===== config.mk =====
export PLATFORM = asap7
export DESIGN_NAME = decrypt_controller
export DESIGN_NICKNAME = d
export VERILOG_FILES = /design/src/rtl/decrypt_ctrl_pkg.sv /design/src/rtl/decrypt_operand_buf.sv /design/src/rtl/decrypt_controller.sv
export SDC_FILE = /design/constraint.sdc
export NUM_CORES = 2
export LEC_CHECK = 0
export BUFFER_PORTS_ARGS = -buffer_cell BUFx2_ASAP7_75t_R
export CAP_MARGIN = 20
export CELL_PAD_IN_SITES_DETAIL_PLACEMENT = 0
export CELL_PAD_IN_SITES_GLOBAL_PLACEMENT = 1
export CORE_UTILIZATION = 43
export CORNER = TC
export CTS_CLUSTER_SIZE = 25
export DETAILED_ROUTE_END_ITERATION = 8
export PLACE_DENSITY_LB_ADDON = 0.1
export SLEW_MARGIN = 20
export SYNTH_ARGS = -nofsm -noshare
export SYNTH_HDL_FRONTEND = slang
export SYNTH_HIERARCHICAL = 1
export SYNTH_MINIMUM_KEEP_SIZE = 0
export SYNTH_SLANG_ARGS = --single-unit

===== constraint.sdc =====
# times in ps, capacitances in fF
create_clock -name clk -period 420 [get_ports clk]
set_input_delay 105 -clock clk [delete_from_list [all_inputs] [get_ports clk]]
set_output_delay 105 -clock clk [all_outputs]
set_load 10 [all_outputs]

===== src/rtl/decrypt_ctrl_pkg.sv =====
// decrypt_ctrl_pkg: shared states and operand geometry for the decrypt controller
package decrypt_ctrl_pkg;
    localparam int N_COEF    = 4;
    localparam int K         = 2;
    localparam int KEY_WORDS = 8;
    localparam int CT_WORDS  = 16;
    localparam int Q         = 17;
    typedef enum logic [2:0] {IDLE, LOAD_KEY, LOAD_CT, RUN, DONE} state_t;
endpackage


===== src/rtl/decrypt_operand_buf.sv =====
// decrypt_operand_buf: key and ciphertext register files with indexed write and sync clear
module decrypt_operand_buf
    import decrypt_ctrl_pkg::*;
(
    input  logic               clk,
    input  logic               clr,
    input  logic               we_key,
    input  logic               we_ct,
    input  logic [3:0]         idx,
    input  logic signed [31:0] data,
    output logic signed [31:0] key [K][N_COEF],
    output logic signed [31:0] ct  [2][K][N_COEF]
);
    // word idx lands at key[idx[2]][idx[1:0]] or ct[idx[3]][idx[2]][idx[1:0]]
    always_ff @(posedge clk) begin
        if (clr) begin
            key <= '{default: '0};
            ct  <= '{default: '0};
        end else begin
            if (we_key) key[idx[2]][idx[1:0]] <= data;
            if (we_ct) ct[idx[3]][idx[2]][idx[1:0]] <= data;
        end
    end
endmodule


===== src/rtl/decrypt_controller.sv =====
// decrypt_controller: loads key/ciphertext operands, runs the datapath, returns the message
module decrypt_controller
    import decrypt_ctrl_pkg::*;
#(
    parameter int LATENCY = 2
) (
    input  logic               clk,
    input  logic               rst,
    input  logic               load_key,
    input  logic               decrypt_start,
    input  logic               in_valid,
    output logic               in_ready,
    input  logic signed [31:0] in_data,
    output logic               dp_enable,
    output logic signed [31:0] dp_secret_key [K][N_COEF],
    output logic signed [31:0] dp_ciphertext [2][K][N_COEF],
    input  logic [3:0]         dp_m_b,
    output logic               out_valid,
    input  logic               out_ready,
    output logic [3:0]         out_msg,
    output logic               busy,
    output logic               key_loaded,
    output logic               err
);
    state_t     state, state_n;
    logic [4:0] cnt;
    logic [3:0] run_cnt;
    logic       accept, last_word, run_done;

    assign in_ready  = state == LOAD_KEY || state == LOAD_CT;
    assign dp_enable = state == RUN;
    assign out_valid = state == DONE;
    assign busy      = state != IDLE;
    assign accept    = in_valid && in_ready;
    assign last_word = accept && cnt == (state == LOAD_KEY ? 5'(KEY_WORDS - 1) : 5'(CT_WORDS - 1));
    assign run_done  = dp_enable && run_cnt == 4'(LATENCY - 1);

    decrypt_operand_buf u_buf (
        .clk    (clk),
        .clr    (rst),
        .we_key (accept && state == LOAD_KEY),
        .we_ct  (accept && state == LOAD_CT),
        .idx    (cnt[3:0]),
        .data   (in_data),
        .key    (dp_secret_key),
        .ct     (dp_ciphertext)
    );

    // next state; commands only matter in IDLE, load_key wins over decrypt_start
    always_comb begin
        state_n = state;
        case (state)
            IDLE:     state_n = load_key ? LOAD_KEY : (decrypt_start && key_loaded) ? LOAD_CT : IDLE;
            LOAD_KEY: state_n = last_word ? IDLE : LOAD_KEY;
            LOAD_CT:  state_n = last_word ? RUN : LOAD_CT;
            RUN:      state_n = run_done ? DONE : RUN;
            DONE:     state_n = out_ready ? IDLE : DONE;
            default:  state_n = IDLE;
        endcase
    end

    // state, word/run counters, key status, error pulse and message capture
    always_ff @(posedge clk) begin
        if (rst) begin
            state      <= IDLE;
            cnt        <= '0;
            run_cnt    <= '0;
            key_loaded <= 1'b0;
            err        <= 1'b0;
            out_msg    <= '0;
        end else begin
            state      <= state_n;
            cnt        <= state_n != state ? 5'd0 : accept ? cnt + 5'd1 : cnt;
            run_cnt    <= dp_enable ? run_cnt + 4'd1 : 4'd0;
            key_loaded <= (state == IDLE && load_key) ? 1'b0 : (state == LOAD_KEY && last_word) ? 1'b1 : key_loaded;
            err        <= state == IDLE && decrypt_start && !load_key && !key_loaded;
            out_msg    <= run_done ? dp_m_b : out_msg;
        end
    end
endmodule

# == Yosys cells after proc, flatten, opt, wreduce, memory -nomap -nowiden ==
# Cells that the tools add are included.
# word_totals
ff_bits,786
wordCells,87
input_bits,42
# classes
order_cmp,6
eq_ne,7
reduce_logical,22
n_addsub,2
bitwise,4
muxes,16
# op_table
operator,count
$bwmux W512,1
$bwmux W256,1
$demux W256 S1,1
$mux W256,1
$demux W128 S1,1
$mux W128,1
$demux W32 S2,1
$mux W32,1
$pmux W3 S5,1
$logic_and A1 B1 Y1,14
$eq A3 B2 Y1 const B,2
$mux W3,2
$reduce_or A2 Y1,3
$add A5 B1 Y5 const B,1
$eq A5 B4 Y1,1
$add A4 B1 Y4 const B,1
$eq A4 B1 Y1 const B,1
$ge A2 B2 Y1 const B,2
$lt A2 B1 Y1 const B,2
$mux W2,2
$mux W4,1
$not A1 Y2,2
$eq A3 B1 Y1 const B,1
$eq A3 B3 Y1 const B,1
other kinds (10),12

# == Logic depth before layout (Yosys ltp) ==
# logic_depth
depth_word,10
ltp_mapped,9
ltp_nobuf,6

# == Cells and area by module ==
# Netlist, hierarchy kept.
# modules_own_cells
mod,area_per_inst_um2,n_inst,cells_each,seq_area_each_um2
decrypt_operand_buf,455.188,1,3486,223.949
decrypt_controller,14.828,1,121,5.249

# == Worst setup path after synthesis ==
# OpenSTA, ideal clock, no wires.
# synth_timing
path_kind,reg-to-reg
start,register state[0]
end,register u_buf/key[245] in the netlist's numbering
arrival_ps,310.0
period_less_slack_ps,330.1
path_slack_ps,89.9
path_stages_with_launch,10
path_buffers,3
setup_time_ps,20.1
cell_sequence,DFFHQNx1 BUFx6f INVx1 AND4x1 INVx1 OR4x1 BUFx6f BUFx4f NAND2x1 OA211x2
# synth_via
elab_chain_cells,4
word_cells_on_any_way,5
cone_classes,eq/ne: 2; reduce/logical: 3
# synth_rtl
item,line_no,rtl
start: declaration,decrypt_controller.sv:25,"state_t state, state_n;"
start signal: assignment,decrypt_controller.sv:72,state <= state_n;
$eq A3 B1 Y1 or $eq A3 B2 Y1 (tied branches),"decrypt_controller.sv:30, decrypt_controller.sv:41",
$logic_or A1 B1 Y1,decrypt_controller.sv:30,assign in_ready = state == LOAD_KEY || state == LOAD_CT;
$logic_and A1 B1 Y1,decrypt_controller.sv:34,assign accept = in_valid && in_ready;
$logic_and A1 B1 Y1 *,decrypt_controller.sv:41,".we_key (accept && state == LOAD_KEY),"
end signal: indexed assignment,decrypt_operand_buf.sv:20,if (we_key) key[idx[2]][idx[1:0]] <= data;
end: declaration,decrypt_operand_buf.sv:11,"output logic signed [31:0] key [K][N_COEF],"
# Mark *: on every way between the ends. The rest lies on a longest branch, timed or not.
# A chain may end at the register's enable or synchronous reset.

# == Worst setup path after layout ==
# layout_timing
start,register state[0]
end,output dp_enable
# layout_via
elab_chain_cells,1
# layout_rtl
item,line_no,rtl
$eq A3 B2 Y1,decrypt_controller.sv:31,assign dp_enable = state == RUN;
end: declaration,decrypt_controller.sv:14,"output logic dp_enable,"
# No other way between the ends.

==> qor.json <==
{
  "synth.yosys.warnings": {"value": 33},
  "count_of_state_elements_after_synthesis": {"value": 786},
  "pins_over_their_slew_limit": {"value": 0},
  "effective_utilization_at_floorplan": {"value": 43.25, "unit": "%"},
  "ir_drop": {"value": 4175, "unit": "uV"},
  "worstSetupStartpoint": {"value": "state[0]"},
  "h-tree-depth": {"value": 2},
  "clk_pin_slew": {"value": 18, "unit": "ps"},
  "layout_worst_path_cycle_share": {"value": 96.61, "unit": "%"},
  "dp_hpwl": {"value": 10670, "unit": "um"},
  "critical_path_arrival": {"value": 301, "unit": "ps"},
  "pwr_dens": {"value": 7710, "unit": "nW/um2"},
  "largest_family_of_logic_cells_by_synthesized_area": {"value": "compound AO/OA/AOI/OAI gates"},
  "most_frequent_standard_cell_in_the_layout_excluding_fill_and_tap_cells": {"value": "BUFx2"},
  "cts_tree": {"value": "built"},
  "synthCells": {"value": 3607},
  "design.final.nets": {"value": 4297},
  "cts_inserted_buffers": {"value": 43},
  "cts.root.buffer_cell": {"value": "BUFx8"},
  "rsz_0062_raised_after_global_routing": {"value": "no"},
  "status": {"value": "complete, no violations"},
  "post_drt_via_cell_ratio": {"value": 7.648},
  "yosys.area_share.adder": {"value": 0, "unit": "%"},
  "route.antenna.remaining_nets": {"value": 0},
  "max-clock-path-buffers": {"value": 3},
  "m4RoutedLength": {"value": 1855, "unit": "um"},
  "synth_area_per_cell": {"value": 0.1303, "unit": "um2"},
  "area_growth_syn_to_layout": {"value": 14.53, "unit": "%"},
  "wl_m2": {"value": 5875, "unit": "um"},
  "wl_m3": {"value": 6921, "unit": "um"},
  "power.static_leakage": {"value": 573.9, "unit": "nW"},
  "clkSinkCount": {"value": 786},
  "clk-insertion-delay-late": {"value": 102, "unit": "ps"},
  "post_route_cells_drive_above_1_share": {"value": 32.04, "unit": "%"},
  "synth_compound_gate_area_share": {"value": 20.79, "unit": "%"},
  "timing.hold.worst_endpoint": {"value": "err"},
  "die_width": {"value": 35.06, "unit": "um"},
  "antenna_cells_inserted": {"value": 0},
  "timing_worst_slew_pin_value": {"value": 155.3, "unit": "ps"},
  "overflow": {"value": 0},
  "layout.cells.most_common_list": {"value": "822 x BUFx2, 792 x INVx1, 784 x DFFHQNx1, 456 x OR3x1, 450 x OAI21x1"},
  "synth-xor-area-share": {"value": 0.2482, "unit": "%"},
  "post_synth_and_or_nand_nor_area_fraction": {"value": 15.66, "unit": "%"},
  "period_minus_slack": {"value": 405.7, "unit": "ps"},
  "worstPathCellList": {"value": "BUFx3, OR3x2, INVx3, BUFx3"},
  "pin_count": {"value": 820},
  "timing.max_cap.violations": {"value": 0},
  "grt_pass1_wl": {"value": 20720, "unit": "um"},
  "worst_ep_required_time": {"value": 315, "unit": "ps"},
  "slew_headroom": {"value": 51.48, "unit": "%"},
  "grt_pass1_vias": {"value": 30190},
  "drt_drc_violations_left": {"value": 0},
  "finalHoldViolations": {"value": 0},
  "setup_total_negative_slack": {"value": 0, "unit": "ps"},
  "die_area": {"value": 1229, "unit": "um2"},
  "timing.final.setup_violations": {"value": 0},
  "hold_wc_startpoint": {"value": "decrypt_start"},
  "routed_wire_length_per_instance": {"value": 3.297, "unit": "um"},
  "clock.fmax": {"value": 2.465, "unit": "GHz"},
  "netlist_area": {"value": 470.0, "unit": "um2"},
  "worst_path_most_repeated_cell": {"value": "BUFx3"},
  "min_path_type": {"value": "primary input to register"},
  "endpoint_kind": {"value": "primary output"},
  "worstReg2RegStart": {"value": "cnt[1]"},
  "total_wire_length": {"value": 15150, "unit": "um"},
  "crit_path_top_delay_cell": {"value": "DFFHQNx1"},
  "die_height": {"value": 35.06, "unit": "um"},
  "reg2reg_setup_slack": {"value": 29, "unit": "ps"},
  "power": {"value": 0.004150, "unit": "W"},
  "final.setup_skew": {"value": 10.20, "unit": "ps"},
  "gp_congestion": {"value": 0.5800},
  "hold_path_depth": {"value": 2},
  "synth.net_count": {"value": 3649},
  "via_count": {"value": 35130},
  "reg2reg_depth": {"value": 7},
  "buffer_ports.inserted": {"value": 819},
  "synth_seq_area_share": {"value": 48.76, "unit": "%"},
  "critPathKind": {"value": "register to primary output"},
  "fillerInstances": {"value": 5992},
  "grt_max_degree": {"value": 149},
  "synth.lib_cells_used.distinct": {"value": 36},
  "critical-path-max-stage-delay": {"value": 54, "unit": "ps"},
  "first_iter_violations": {"value": 993},
  "num_rows": {"value": 122},
  "grt_util_all_layers": {"value": 14.12, "unit": "%"},
  "path_max_fanout": {"value": 10},
  "detail_route.first_pass.iterations": {"value": 5},
  "design.core.area": {"value": 1087, "unit": "um2"},
  "startpoint_type": {"value": "register"},
  "worst_r2r_endpoint": {"value": "u_buf/key[156]"}
}
## layer usage
layer	up-vias	share of wire (%)	global-route usage, %
M1	12760	-	-
M2	19240	39	33.06
M3	2637	46	27.21
M4	500	12	6.281
M5	2	3.3	2.708
M6	0	0	0
M7	-	0	0
## repair_timing
item | 4_1_cts | 5_1_grt
gates resized for setup | 5 | 1
hold buffers | 0 | 0
setup buffers | 2 | 0
pin swaps | 0 | 0
endpoints found under the setup margin | 1 | 1
endpoints found under the hold margin | 0 | 0
## through the flow
step                      cells  hold WS [ps]  cell area, um2  util [%]  worst slack, ps
final                      4594         27.59           538.3     49.53            14.25
after global routing       4594         19.90           538.3     49.53            1.297
after CTS                  4590         17.88           536.6     49.38            1.543
after detailed placement   4510         62.50           517.6     47.63            40.99
after global placement     4510         62.35           517.6     47.63            42.62
after floorplan            3607         61.17           470.0         -            89.88
## Yosys cell counts (all sizes together)
| master | n | area, um2 |
|---|---|---|
| AND4 | 14 | 1.429 |
| OR5 | 4 | 0.4666 |
| AO31 | 1 | 0.2333 |
| AO21 | 73 | 6.386 |
| NAND2 | 303 | 26.62 |
| OA21 | 1 | 0.1021 |
| AND3 | 18 | 1.968 |
| NOR2 | 5 | 0.4957 |
| OAI21 | 450 | 52.49 |
| BUF | 333 | 33.18 |
| XOR2 | 2 | 0.3353 |
| OR3 | 457 | 39.98 |
| AND5 | 7 | 0.8165 |
| OR4 | 13 | 1.341 |
| AOI21 | 2 | 0.2333 |
| OR2 | 1 | 0.08748 |
| DFFHQN | 786 | 229.2 |
| AND2 | 4 | 0.4082 |
| OA211 | 328 | 38.26 |
| INV | 800 | 35.15 |
| XNOR2 | 5 | 0.8311 |
## area by class of cell
class | count | area [um2] | share of cell area, %
multi-input cells | 1688 | 172.5 | 32.04
repair buffers | 936 | 73.61 | 13.68
well taps | 306 | 8.923 | 1.658
clock buffers | 68 | 18.04 | 3.350
inverters | 800 | 35.27 | 6.552
clock inverters | 10 | 0.7290 | 0.1354
flip-flops and latches | 786 | 229.2 | 42.58
## how the worst max path moves through the flow
stage	end	slack [ps]	cells after the start
floorplan	u_buf/key[245]	90	9
finish	dp_enable	14	4
global route	dp_enable	1	4
global placement	u_buf/key[169]	43	7
CTS	dp_enable	2	4
detailed placement	u_buf/key[163]	41	7
## power breakdown
group | internal, W | switching, W | total, W
combinational | 0.0000481 | 0.000163 | 0.000211
clock | 0.000905 | 0.000799 | 0.00170
sequential | 0.00223 | 0.00000575 | 0.00223
## registers in the layout (all words and copies together), names as in the netlist
| signal | cells |
|---|---|
| cnt | 5 |
| err | 1 |
| key_loaded | 1 |
| out_msg | 4 |
| run_cnt | 4 |
| state | 3 |
| u_buf/ct | 512 |
| u_buf/key | 256 |
## critical path: cells and delay by family, from the launching register on
family	cells	cell delay, ps
buffers and inverters	3	90
flip-flops	1	54
AND/OR/NAND/NOR	1	50
## kinds of logic after synthesis
family | after synthesis
AOI/OAI and AO/OA | 855
buffers and inverters | 1133
and+or+nand+nor | 826
DFF | 786
xor gates and xnor gates | 7
(Power assumes the default switching activity.)
